File: config.mk
export PLATFORM = asap7
export DESIGN_NAME = reg_writeback
export DESIGN_NICKNAME = d
export VERILOG_FILES = /design/src/rtl/reg_writeback.sv
export SDC_FILE = /design/constraint.sdc
export NUM_CORES = 2
export LEC_CHECK = 0
export ABC_AREA = 1
export BUFFER_PORTS_ARGS = -buffer_cell BUFx2_ASAP7_75t_R
export CAP_MARGIN = 20
export CORE_MARGIN = 3
export CORE_UTILIZATION = 30
export CORNER = BC
export CTS_CLUSTER_DIAMETER = 50
export CTS_CLUSTER_SIZE = 14
export DETAILED_ROUTE_END_ITERATION = 8
export PLACE_DENSITY = 0.49
export SLEW_MARGIN = 5
export SYNTH_ARGS = -nofsm -noshare
export SYNTH_HDL_FRONTEND = slang
export SYNTH_SLANG_ARGS = --single-unit
File: constraint.sdc
# times in ps, capacitances in fF
create_clock -name CLK -period 250 [get_ports CLK]
set_input_delay 12.5 -clock CLK [delete_from_list [all_inputs] [get_ports CLK]]
set_output_delay 12.5 -clock CLK [all_outputs]
set_load 5 [all_outputs]
File: src/rtl/reg_writeback.sv
// MIPS register-file write-back: buffers ALU results in a small in-order queue,
// commits one per cycle, and serves two combinational read ports with bypass.
module reg_writeback #(
   parameter int DEPTH = 2,
   parameter int CNT_W = 16
) (
   input  logic                         CLK,
   input  logic                         RESET,
   input  logic                         WB_VALID,
   output logic                         WB_READY,
   input  logic [4:0]                   WriteReg,
   input  logic [31:0]                  WriteData,
   input  logic                         DBG_WE,
   input  logic [4:0]                   DBG_ADDR,
   input  logic [31:0]                  DBG_DATA,
   input  logic [4:0]                   ReadReg1,
   input  logic [4:0]                   ReadReg2,
   output logic [31:0]                  A,
   output logic [31:0]                  B,
   output logic [$clog2(DEPTH+1)-1:0]   PENDING,
   output logic [CNT_W-1:0]             COMMIT_CNT
);

   localparam int PW = $clog2(DEPTH + 1);

   logic [31:0]      r_regs [32];
   logic [4:0]       r_qAddr [DEPTH];
   logic [31:0]      r_qData [DEPTH];
   logic [PW-1:0]    r_count;
   logic [CNT_W-1:0] r_commitCnt;

   logic             w_full;
   logic             w_push;
   logic             w_pop;
   logic [PW-1:0]    w_pushIdx;

   function automatic logic [31:0] resetImage(input int idx);
      case (idx)
         0:       resetImage = 32'd3;
         1:       resetImage = 32'd4;
         2:       resetImage = 32'd1;
         3:       resetImage = 32'd2;
         4:       resetImage = 32'd3;
         6:       resetImage = 32'd5;
         7:       resetImage = 32'hA;
         8:       resetImage = 32'd2;
         9:       resetImage = 32'hD;
         10:      resetImage = 32'hA;
         default: resetImage = 32'd0;
      endcase
   endfunction

   assign w_full    = (r_count == PW'(DEPTH));
   assign WB_READY  = !w_full && !RESET;
   assign w_push    = WB_VALID && WB_READY;
   assign w_pop     = (r_count != '0) && !DBG_WE;
   // After a pop the remaining entries shift down one slot, so the push lands one lower.
   assign w_pushIdx = r_count - PW'(w_pop);

   assign PENDING    = r_count;
   assign COMMIT_CNT = r_commitCnt;

   always_ff @(posedge CLK) begin
      if (RESET) begin
         for (int i = 0; i < 32; i++) begin
            r_regs[i] <= resetImage(i);
         end
         for (int i = 0; i < DEPTH; i++) begin
            r_qAddr[i] <= '0;
            r_qData[i] <= '0;
         end
         r_count     <= '0;
         r_commitCnt <= '0;
      end else begin
         if (DBG_WE) begin
            r_regs[DBG_ADDR] <= DBG_DATA;
         end else if (w_pop) begin
            r_regs[r_qAddr[0]] <= r_qData[0];
            r_commitCnt        <= r_commitCnt + 1'b1;
         end
         for (int i = 0; i < DEPTH; i++) begin
            if (w_pop && (i < DEPTH - 1)) begin
               r_qAddr[i] <= r_qAddr[i + 1];
               r_qData[i] <= r_qData[i + 1];
            end
            if (w_push && (w_pushIdx == PW'(i))) begin
               r_qAddr[i] <= WriteReg;
               r_qData[i] <= WriteData;
            end
         end
         r_count <= r_count + PW'(w_push) - PW'(w_pop);
      end
   end

   // Later slots are younger, so the last match in the scan wins.
   always_comb begin
      A = r_regs[ReadReg1];
      B = r_regs[ReadReg2];
      for (int i = 0; i < DEPTH; i++) begin
         if (PW'(i) < r_count) begin
            if (r_qAddr[i] == ReadReg1) A = r_qData[i];
            if (r_qAddr[i] == ReadReg2) B = r_qData[i];
         end
      end
   end

endmodule

File: asap7_excerpts/config.mk
# From asap7/config.mk (excerpt)
# A value set with ?= is a default, which the design's own settings replace.
export DONT_USE_CELLS          = *x1p*_ASAP7* *xp*_ASAP7*
export DONT_USE_CELLS          += SDF* ICG*
export PLACE_DENSITY ?= 0.60
export MIN_ROUTING_LAYER       ?= M2
export MIN_CLK_ROUTING_LAYER   ?= M4
export MAX_ROUTING_LAYER       ?= M7
File: asap7_excerpts/tech.lef
# From asap7/lef/asap7_tech_1x_201209.lef (excerpt)
LAYER M1
  TYPE ROUTING ;
  DIRECTION VERTICAL ;
  PITCH 0.036 ;
  WIDTH 0.018 ;
END M1
LAYER M2
  TYPE ROUTING ;
  DIRECTION HORIZONTAL ;
  WIDTH 0.018 ;
  PITCH 0.045 0.036 ;
END M2
LAYER M3
  TYPE ROUTING ;
  DIRECTION VERTICAL ;
  PITCH 0.036 ;
  WIDTH 0.018 ;
END M3
LAYER M4
  TYPE ROUTING ;
  DIRECTION HORIZONTAL ;
  PITCH 0.048 ;
  WIDTH 0.024 ;
END M4
LAYER M5
  TYPE ROUTING ;
  DIRECTION VERTICAL ;
  PITCH 0.048 ;
  WIDTH 0.024 ;
END M5
LAYER M6
  TYPE ROUTING ;
  DIRECTION HORIZONTAL ;
  PITCH 0.064 ;
  WIDTH 0.032 ;
END M6
LAYER M7
  TYPE ROUTING ;
  DIRECTION VERTICAL ;
  PITCH 0.064 ;
  WIDTH 0.032 ;
  TYPE ROUTING ;
  DIRECTION VERTICAL ;
END M7
# From asap7/lef/asap7sc7p5t_28_R_1x_220121a.lef (excerpt)
SITE asap7sc7p5t
  CLASS CORE ;
  SIZE 0.054 BY 0.270 ;
END asap7sc7p5t
File: asap7_excerpts/setRC.tcl
# From asap7/setRC.tcl (excerpt)
# kohm/um and fF/um, for estimates until the routed wires are extracted.
set_layer_rc -layer M2 -resistance 4.62311E-02 -capacitance 1.84542E-01
set_layer_rc -layer M3 -resistance 3.63251E-02 -capacitance 1.53955E-01
set_layer_rc -layer M4 -resistance 2.03083E-02 -capacitance 1.89434E-01
set_layer_rc -layer M5 -resistance 1.93005E-02 -capacitance 1.71593E-01
set_layer_rc -layer M6 -resistance 1.18619E-02 -capacitance 1.76146E-01
set_layer_rc -layer M7 -resistance 1.25311E-02 -capacitance 1.47030E-01
set_wire_rc -signal -resistance 3.23151E-02 -capacitance 1.73323E-01
set_wire_rc -clock -resistance 5.13971E-02 -capacitance 1.44549E-01
File: asap7_excerpts/cells.lib
/* Parts of the Liberty data used for synthesis and timing (excerpt, values as in the source).
   Cells: for some kinds of gate, the type with the most total area after synthesis. Some cells of
   the worst setup path after synthesis are included. Some of that path's arcs have their delay
   table, in full. All files have the units and conditions of the first. Other cells, attributes and
   tables are omitted. */
/* asap7/lib/NLDM/asap7sc7p5t_AO_RVT_FF_nldm_211120.lib.gz */
library (asap7sc7p5t_AO_RVT_FF_nldm_211120) {
  delay_model : table_lookup;
  capacitive_load_unit (1,ff);
  leakage_power_unit : "1pW";
  time_unit : "1ps";
  voltage_unit : "1V";
  nom_temperature : 0;
  nom_voltage : 0.77;
  operating_conditions (PVT_0P77V_0C) {
    process : 1;
    temperature : 0;
    voltage : 0.77;
  }
  lu_table_template (delay_template_7x7_x1) {
    variable_1 : input_net_transition;
    variable_2 : total_output_net_capacitance;
  }
  cell (AOI21x1_ASAP7_75t_R) {
    area : 0.11664;
    leakage_power () {
      value : 80.7926;
    }
    pin (Y) {
      direction : output;
      function : "(!A1 * !B) + (!A2 * !B)";
      max_capacitance : 23.04;
      timing () {
        related_pin : "A1";
        timing_sense : negative_unate;
        timing_type : combinational;
        cell_fall (delay_template_7x7_x1) {
          index_1 ("5, 10, 20, 40, 80, 160, 320");
          index_2 ("0.36, 0.72, 1.44, 2.88, 5.76, 11.52, 23.04");
          values ( \
            "5.51302, 6.27538, 7.81533, 10.717, 16.4825, 28.006, 50.8797", \
            "6.77372, 7.69023, 9.24866, 12.1756, 17.986, 29.4438, 52.3248", \
            "8.44254, 9.59539, 11.6772, 15.1407, 21.0177, 32.4802, 55.4342", \
            "10.4824, 11.9973, 14.7353, 19.315, 26.7816, 38.7361, 61.7303", \
            "13.1093, 15.0136, 18.5546, 24.4104, 34.1951, 49.7309, 74.2689", \
            "16.2209, 18.8144, 23.2146, 30.9291, 43.7946, 63.9627, 95.6894", \
            "19.7663, 23.1971, 29.0165, 39.1292, 55.4806, 82.2676, 123.431" \
          );
        }
      }
    }
    pin (A1) {
      direction : input;
      capacitance : 1.23979;
    }
    pin (A2) {
      direction : input;
      capacitance : 1.08977;
    }
    pin (B) {
      direction : input;
      capacitance : 1.24162;
    }
  }
}
/* asap7/lib/NLDM/asap7sc7p5t_INVBUF_RVT_FF_nldm_220122.lib.gz */
library (asap7sc7p5t_INVBUF_RVT_FF_nldm_211120) {
  lu_table_template (delay_template_7x7_x1) {
    variable_1 : input_net_transition;
    variable_2 : total_output_net_capacitance;
  }
  cell (INVx3_ASAP7_75t_R) {
    area : 0.0729;
    pin (Y) {
      direction : output;
      function : "!A";
      max_capacitance : 92.16;
      timing () {
        related_pin : "A";
        timing_sense : negative_unate;
        timing_type : combinational;
        cell_fall (delay_template_7x7_x1) {
          index_1 ("5, 10, 20, 40, 80, 160, 320");
          index_2 ("1.44, 2.88, 5.76, 11.52, 23.04, 46.08, 92.16");
          values ( \
            "3.94595, 5.15738, 7.41293, 11.901, 20.8236, 38.685, 74.3975", \
            "4.88319, 6.47355, 8.99894, 13.435, 22.4194, 40.3153, 75.9561", \
            "6.05869, 8.23703, 11.5694, 16.7122, 25.6521, 43.4184, 79.0566", \
            "7.5174, 10.3766, 14.8628, 21.7159, 32.1808, 49.7489, 85.6011", \
            "9.16174, 12.9761, 18.9832, 28.1473, 41.9186, 62.8259, 98.5197", \
            "10.7417, 15.8353, 23.78, 36.1412, 54.7289, 82.2742, 124.39", \
            "11.5176, 18.3699, 29.0326, 45.4385, 70.5542, 107.662, 162.674" \
          );
        }
      }
    }
    pin (A) {
      direction : input;
      capacitance : 1.95945;
    }
  }
}
/* asap7/lib/NLDM/asap7sc7p5t_OA_RVT_FF_nldm_211120.lib.gz */
library (asap7sc7p5t_OA_RVT_FF_nldm_211120) {
  cell (OAI21x1_ASAP7_75t_R) {
    area : 0.11664;
    leakage_power () {
      value : 91.5746;
    }
    pin (Y) {
      direction : output;
      function : "(!A1 * !A2) + (!B)";
      max_capacitance : 46.08;
    }
    pin (A1) {
      direction : input;
      capacitance : 1.23921;
    }
    pin (A2) {
      direction : input;
      capacitance : 1.07892;
    }
    pin (B) {
      direction : input;
      capacitance : 1.37889;
    }
  }
}
/* asap7/lib/NLDM/asap7sc7p5t_SIMPLE_RVT_FF_nldm_211120.lib.gz */
library (asap7sc7p5t_SIMPLE_RVT_FF_nldm_250407) {
  cell (NAND3x1_ASAP7_75t_R) {
    area : 0.16038;
    cell_leakage_power : 109.163;
    leakage_power () {
      value : 109.163;
    }
    pin (Y) {
      direction : output;
      function : "(!A) + (!B) + (!C)";
      max_capacitance : 46.08;
    }
    pin (A) {
      direction : input;
      capacitance : 1.42068;
    }
    pin (B) {
      direction : input;
      capacitance : 1.38196;
    }
    pin (C) {
      direction : input;
      capacitance : 1.33341;
    }
  }
}
/* asap7/lib/NLDM/asap7sc7p5t_SEQ_RVT_FF_nldm_220123.lib */
library (asap7sc7p5t_SEQ_RVT_FF_nldm_220123) {
  lu_table_template (delay_template_7x7) {
    variable_1 : input_net_transition;
    variable_2 : total_output_net_capacitance;
  }
  cell (DFFHQNx1_ASAP7_75t_R) {
    area : 0.2916;
    leakage_power () {
      value : 150.698;
    }
    pin (QN) {
      direction : output;
      function : "IQN";
      max_capacitance : 46.08;
      timing () {
        related_pin : "CLK";
        timing_sense : non_unate;
        timing_type : rising_edge;
        cell_rise (delay_template_7x7) {
          index_1 ("5, 10, 20, 40, 80, 160, 320");
          index_2 ("0.72, 1.44, 2.88, 5.76, 11.52, 23.04, 46.08");
          values ( \
            "33.7549, 37.0862, 42.5329, 51.6495, 67.6078, 98.0141, 158.312", \
            "35.3278, 38.6193, 44.0722, 53.2093, 69.1807, 99.5755, 159.863", \
            "37.8917, 41.225, 46.6707, 55.7888, 71.7458, 102.15, 162.447", \
            "41.5975, 44.9369, 50.3807, 59.4977, 75.4545, 105.863, 166.15", \
            "46.4214, 49.7606, 55.2055, 64.3239, 80.2705, 110.691, 170.977", \
            "52.6827, 56.0193, 61.4665, 70.5944, 86.5556, 116.977, 177.287", \
            "60.1412, 63.481, 68.9239, 78.0464, 94.0076, 124.42, 184.711" \
          );
        }
      }
    }
    pin (CLK) {
      direction : input;
      capacitance : 0.52201;
    }
    pin (D) {
      direction : input;
      capacitance : 0.62135;
    }
    ff (IQN,IQNN) {
      clocked_on : "CLK";
      next_state : "!D";
    }
  }
}
# Word-level counts from Yosys, hierarchy flattened
# Memories as Yosys holds them, arrays and structs flattened.
# Index checks and enable logic that the tools add are counted.
[op_classes]
bitwise = 7
n_mux = 37
addsub = 4
mul = 0
shift = 0
n_div = 0
n_lt_le_gt_ge = 2
n_reduce_logical = 13
eq_ne = 6
[ops]
columns = ["cell", "n"]
rows = [
  ["32-bit two-way mux", 13],
  ["32-bit OR reduction", 2],
  ["5-bit two-way mux", 5],
  ["5-bit == test", 4],
  ["1-bit two-way mux", 19],
  ["16-bit by 1-bit adder with 16-bit output, second input constant", 1],
  ["1-bit bitwise OR", 6],
  ["1-bit logical AND", 5],
  ["1-bit by 2-bit < comparator with 1-bit output, first input constant", 2],
  ["2-bit by 1-bit subtractor with 2-bit output", 2],
  ["1-bit zero test", 3],
  ["2-bit by 1-bit adder with 2-bit output", 1],
  ["2-bit by 1-bit == test with 1-bit output, second input constant", 1],
  ["2-bit == test, second input constant", 1],
  ["2-bit zero test", 1],
  ["2-bit AND reduction", 1],
  ["2-bit nonzero test", 1],
  ["1-bit NOT", 1],
]
[totals]
out_inout_bits = 83
mem_bits_rw = 1098
ff_bits = 18
romBits = 0
latchBits = 0
memories = 3
input_bits = 88
[memory_table]
columns = ["name", "words", "word_bits", "read_ports", "rd_clocked_by_memory_dff", "write_ports", "line", "source"]
rows = [
  ["r_regs", 32, 32, 2, 0, 32, "26", "logic [31:0] r_regs [32];"],
  ["r_qData", 2, 32, 2, 0, 2, "28", "logic [31:0] r_qData [DEPTH];"],
  ["r_qAddr", 2, 5, 2, 0, 2, "27", "logic [4:0] r_qAddr [DEPTH];"],
]

# Logic depth before layout (Yosys ltp)
[logic_depth]
ltp_word = 9
ltp_mapped = 13
mapped_depth_nobuf = 10

# Worst setup path after synthesis
# No wires, ideal clock.
[synth_timing]
path_kind = "flip-flop to flip-flop"
start = "register r_count[1] (netlist: PENDING[1])"
end = "memory r_regs[9][22]"
required_time_ps = 235.5
setup_slack_ps = -12.8
path_buffers = 3
arrival_time_ps = 248.3
stages_incl_launch_ff = 12
path_cell_list = "DFFHQNx1 BUFx3 AOI21x1 NAND2x2 INVx3 AOI21x1 INVx4 NAND2x2 OAI21x1 BUFx4f BUFx6f OAI21x1"
[synth_rtl]
columns = ["element", "line", "source"]
rows = [
  ["from (decl)", "29", "logic [PW-1:0] r_count;"],
  ["from (signal assigned)", "91", "r_count <= r_count + PW'(w_push) - PW'(w_pop);"],
  ["to (decl)", "26", ""],
]

# The excerpt's cells in the synthesized netlist
[synth_cell_usage]
columns = ["cell", "n", "total_area_um2"]
rows = [
  ["DFFHQNx1", 1116, 325.426],
  ["OAI21x1", 1610, 187.790],
  ["AOI21x1", 1534, 178.926],
  ["NAND3x1", 993, 159.257],
  ["INVx3", 3, 0.219],
  ["other types (29)", 3455, 293.554],
  ["all cells", 8711, 1145.172],
]

# Slew, load and delay along the worst setup path after synthesis
# No wires, ideal clock.
[synth_launch]
path_kind = "flip-flop to flip-flop"
launch_clock_arrival_ps = 0.0
[synth_path_arcs]
columns = ["cell", "arc", "edge_in_out", "in_slew_ps", "fanout", "load_fF", "cell_delay_ps", "t_out_ps"]
rows = [
  ["DFFHQNx1", "CLK to QN", "rise to rise", 0.0, 1, 0.69, 32.1, 32.1],
  ["BUFx3", "A to Y", "rise to rise", 12.4, 5, 4.61, 17.2, 49.2],
  ["AOI21x1", "A1 to Y", "rise to fall", 12.5, 2, 3.31, 13.8, 63.0],
  ["NAND2x2", "B to Y", "fall to rise", 22.4, 7, 7.49, 20.5, 83.5],
  ["INVx3", "A to Y", "rise to fall", 28.7, 6, 6.19, 13.4, 96.9],
  ["AOI21x1", "A2 to Y", "fall to rise", 16.6, 8, 10.32, 34.9, 131.9],
  ["INVx4", "A to Y", "rise to fall", 64.1, 8, 10.76, 20.7, 152.6],
  ["NAND2x2", "A to Y", "fall to rise", 26.8, 10, 12.92, 30.8, 183.3],
  ["OAI21x1", "A2 to Y", "rise to fall", 46.1, 2, 1.67, 13.4, 196.8],
  ["BUFx4f", "A to Y", "fall to fall", 19.2, 10, 11.04, 22.9, 219.7],
  ["BUFx6f", "A to Y", "fall to fall", 17.2, 10, 10.79, 19.6, 239.3],
  ["OAI21x1", "A2 to Y", "fall to rise", 12.8, 1, 0.62, 9.0, 248.3],
]
[synth_path_end]
arrival_time_ps = 248.3
required_time_ps = 235.5
setup_slack_ps = -12.8

==> metrics.md <==
| Metric | Value |
|---|---|
| Outcome | `finished, violations left` |
| Failing checks | `setup timing` |
| WL final | `44670 µm` |
| Slowest cell on crit path | `DFFHQNx2` |
| Reg area | `325.4 µm²` |
| Share of cells above drive strength 1 | `29.10%` |
| Startpoint Class | `flip-flop` |
| CP startpoint | `r_qAddr[0][0]` |
| Final Instance Area | `0.001385 mm²` |
| Fin Clk Skew | `16.05 ps` |
| Worst Slack Setup Final | `-98.94 ps` |
| Post-synthesis sequential area ratio | `28.42%` |
| # nets final | `10050` |
| I/O pin count | `171` |
| Number of port buffers | `170` |
| Tmin final | `348.9 ps` |
| Height of the die | `67.78 µm` |
| Post-Place Setup Slack | `-43.43 ps` |
| Clock Latency Late Sink | `102 ps` |
| Worst Path Buf+Inv | `4` |
| Commonest non-fill, non-tap cell in the layout | `OAI21x1` |
| Core area | `0.003783 mm²` |
| Post-synthesis register bit count | `1116` |
| Initial Util | `30.27%` |
| Post-synth top area cell | `DFFHQNx1` |
| Vias | `94238` |
| Setup CP Type | `reg2out` |
| Leak pwr | `881.1 nW` |
| Hold Vio Cnt, Final | `0` |
| Post-DP Area | `0.001258 mm²` |
| Row cnt | `227` |
| Global-route wire length before repair | `59800 µm` |
| Die ar. | `0.004595 mm²` |
| Area of the multi-input gates | `740.2 µm²` |
| Main area contributors after synthesis | `DFFHQNx1 28%, OAI21x1 16%, AOI21x1 16%` |
| RSZ-0062 raised after global routing | `yes` |
| Clk sinks | `1116` |
| FILL cells | `17076` |
| Post-DR wirelength/cell | `4.195 µm` |
| Mapped Nets | `8799` |
| Number of global-route vias before repair | `79991` |
| Area growth from synthesis to layout | `20.97%` |
| Worst-Margin Slew | `130.4 ps` |
| Most frequent cells in the layout | `1610 x OAI21x1, 1534 x AOI21x1, 1115 x DFFHQNx1, 964 x NAND2x1, 884 x NAND3x1` |
| Final Wtd Congestion | `0.6130` |
| # DRC | `0` |
| Die width | `67.78 µm` |
| Critical Path Sink Type | `output pin` |
| Iteration-0 DRC count of the detailed router | `1235` |
| CP Max Fanout | `5` |
| Diodes inserted | `0` |
| Largest net degree at the start of global routing | `33` |
| Vias per inst | `8.850` |
| Slew margin rel. | `59.24%` |
| Gr usage total | `11.13%` |
| Max-slew violations | `0` |
| CTS max path bufs | `4` |
| CTS root buffer | `BUFx16f` |
| Antenna Nets Post-Route | `0` |
| CP cell instances | `XOR2x2 > INVx1 > OR4x1 > NOR2x2 > BUFx6f > BUFx6f > AOI21x1 > OAI21x1 > BUFx3` |
| CTS tree | `built` |
| Min-delay src | `DBG_DATA[23]` |
| Mapped Area | `0.001145 mm²` |
| F_max | `2866 MHz` |
| Crit-path leading delay family | `buffers and inverters` |
| Cells after Synth | `8711` |
| Detailed Routing Iterations Pass 1 | `7` |
| Final setup fails | `1129` |
| Power per cell area | `14960 mW/mm²` |
| Avg Cell Area, Syn | `0.1315 µm²` |
| Worst EP required | `238 ps` |
| Hold crit path type | `in2reg` |
| Worst path most repeated cell | `BUFx6f` |
| Maximum VDD drop | `8.800 mV` |
| RR Startpoint | `PENDING[1]` |
| Worst-path clk slew | `13 ps` |
| GRT overflow | `0` |
| Htree depth | `3` |
| Yosys warns | `1` |
| Data arrival, critical path | `336 ps` |
| Max-cap viol count | `0` |
| Cts bufs inserted | `93` |
| Yosys top cell area share | `28.42%` |
| CP peak stage delay | `49 ps` |
| Unique masters post-synth | `34` |
| DP HPWL | `33130 µm` |
| Period utilization | `139.6%` |
==> through the flow <==
step | TNS [ps] | hold slack (ps) | cells | total power (W) | util [%]
after detailed placement | -20587 | 34.92 | 9919 | 0.01256 | 33.26
after global placement | -21422 | 34.56 | 9919 | 0.01254 | 33.26
after floorplan | -4432 | 25.30 | 8711 | 0.01097 | -
after global routing | -50197 | 14.21 | 10648 | 0.02110 | 36.62
after CTS | -35320 | 0.03600 | 10519 | 0.02044 | 35.72
final | -42654 | 21.43 | 10648 | 0.02072 | 36.62
==> synth_stat cells, drive strengths merged <==
cell       n
AND2     178
OR2        1
AOI21   1534
OA211      1
OR4        3
OA21     302
NOR2     149
AO21     388
NAND3   1014
AOI22      2
NAND2    981
INV      388
OAI22     37
XNOR2      1
AND4       2
XOR2      10
OAI21   1610
AND3      12
AND5       2
NOR3      19
BUF      961
DFFHQN  1116
==> worst register-to-register path, stage delays in order (launching register included) <==
cell and delay (ps):
DFFHQNx1 39, BUFx3 15, AOI21x1 11, NAND2x2 18, BUFx6f 17, NOR2x1 15, OAI21x1 22, BUFx3 18
INVx2 6, NAND2x2 11, BUFx6f 17, OAI21x1 26, BUFx6f 28, BUFx12f 23, OAI21x1 20
==> power by group <==
group          total [W]  switching [W]  internal [W]
clock network    0.00772        0.00283       0.00489
registers        0.00717       0.000175       0.00699
logic            0.00583        0.00362       0.00221
==> final cells by class <==
cell class | count | area share [%]
Timing Repair Buffer | 2117 | 17.37
Tap cell | 683 | 1.438
Clock inverter | 4 | 0.07473
Sequential cell | 1116 | 23.49
Inverter | 388 | 1.296
Multi-Input combinational cell | 6246 | 53.43
Clock buffer | 94 | 2.892
==> cell families (layout without fill, tap and decap cells) <==
family                    after synthesis  in the layout  synth area share (%)
DFF                                  1116           1116                 28.42
and+or+nand+nor                      2361           2361                 24.88
buffers and inverters                1349           2603                 8.358
xor gates and xnor gates               11             11                0.1541
AOI/OAI and AO/OA                    3874           3874                 38.19
==> sequential cells by signal, summed over array words and instances (netlist names) <==
register / cells
r_qData: 64
r_regs: 1024
COMMIT_CNT: 16
r_qAddr: 10
PENDING: 2
==> what timing repair did <==
| item | CTS | global route |
|---|---|---|
| endpoints found under the hold margin | 1116 | 0 |
| hold buffers | 414 | 0 |
| pin swaps | 34 | 67 |
| endpoints found under the setup margin | 1139 | 1158 |
| setup buffers | 75 | 112 |
| gates cloned | 13 | 26 |
| gates resized for setup | 270 | 290 |
==> path summary, 6_finish.rpt <==
kind	depth (start not counted)	slack, ps	endpoint
worst min-delay path	8	21	r_regs[29][23]
worst max-delay path	9	-99	B[20]
worst min register to register	1	35	r_regs[6][19]
worst max register to register	14	-56	r_regs[26][18]
==> metal layers <==
metal / GRT usage (%) / vias up / routed length, µm
M7: 0 / - / 0
M6: 0 / 0 / 16
M5: 2.509 / 13 / 1642
M4: 2.616 / 712 / 4220
M3: 23.51 / 6262 / 22320
M2: 25.02 / 55104 / 16460
M1: - / 32147 / -
Power figures use the tool's default switching activity.
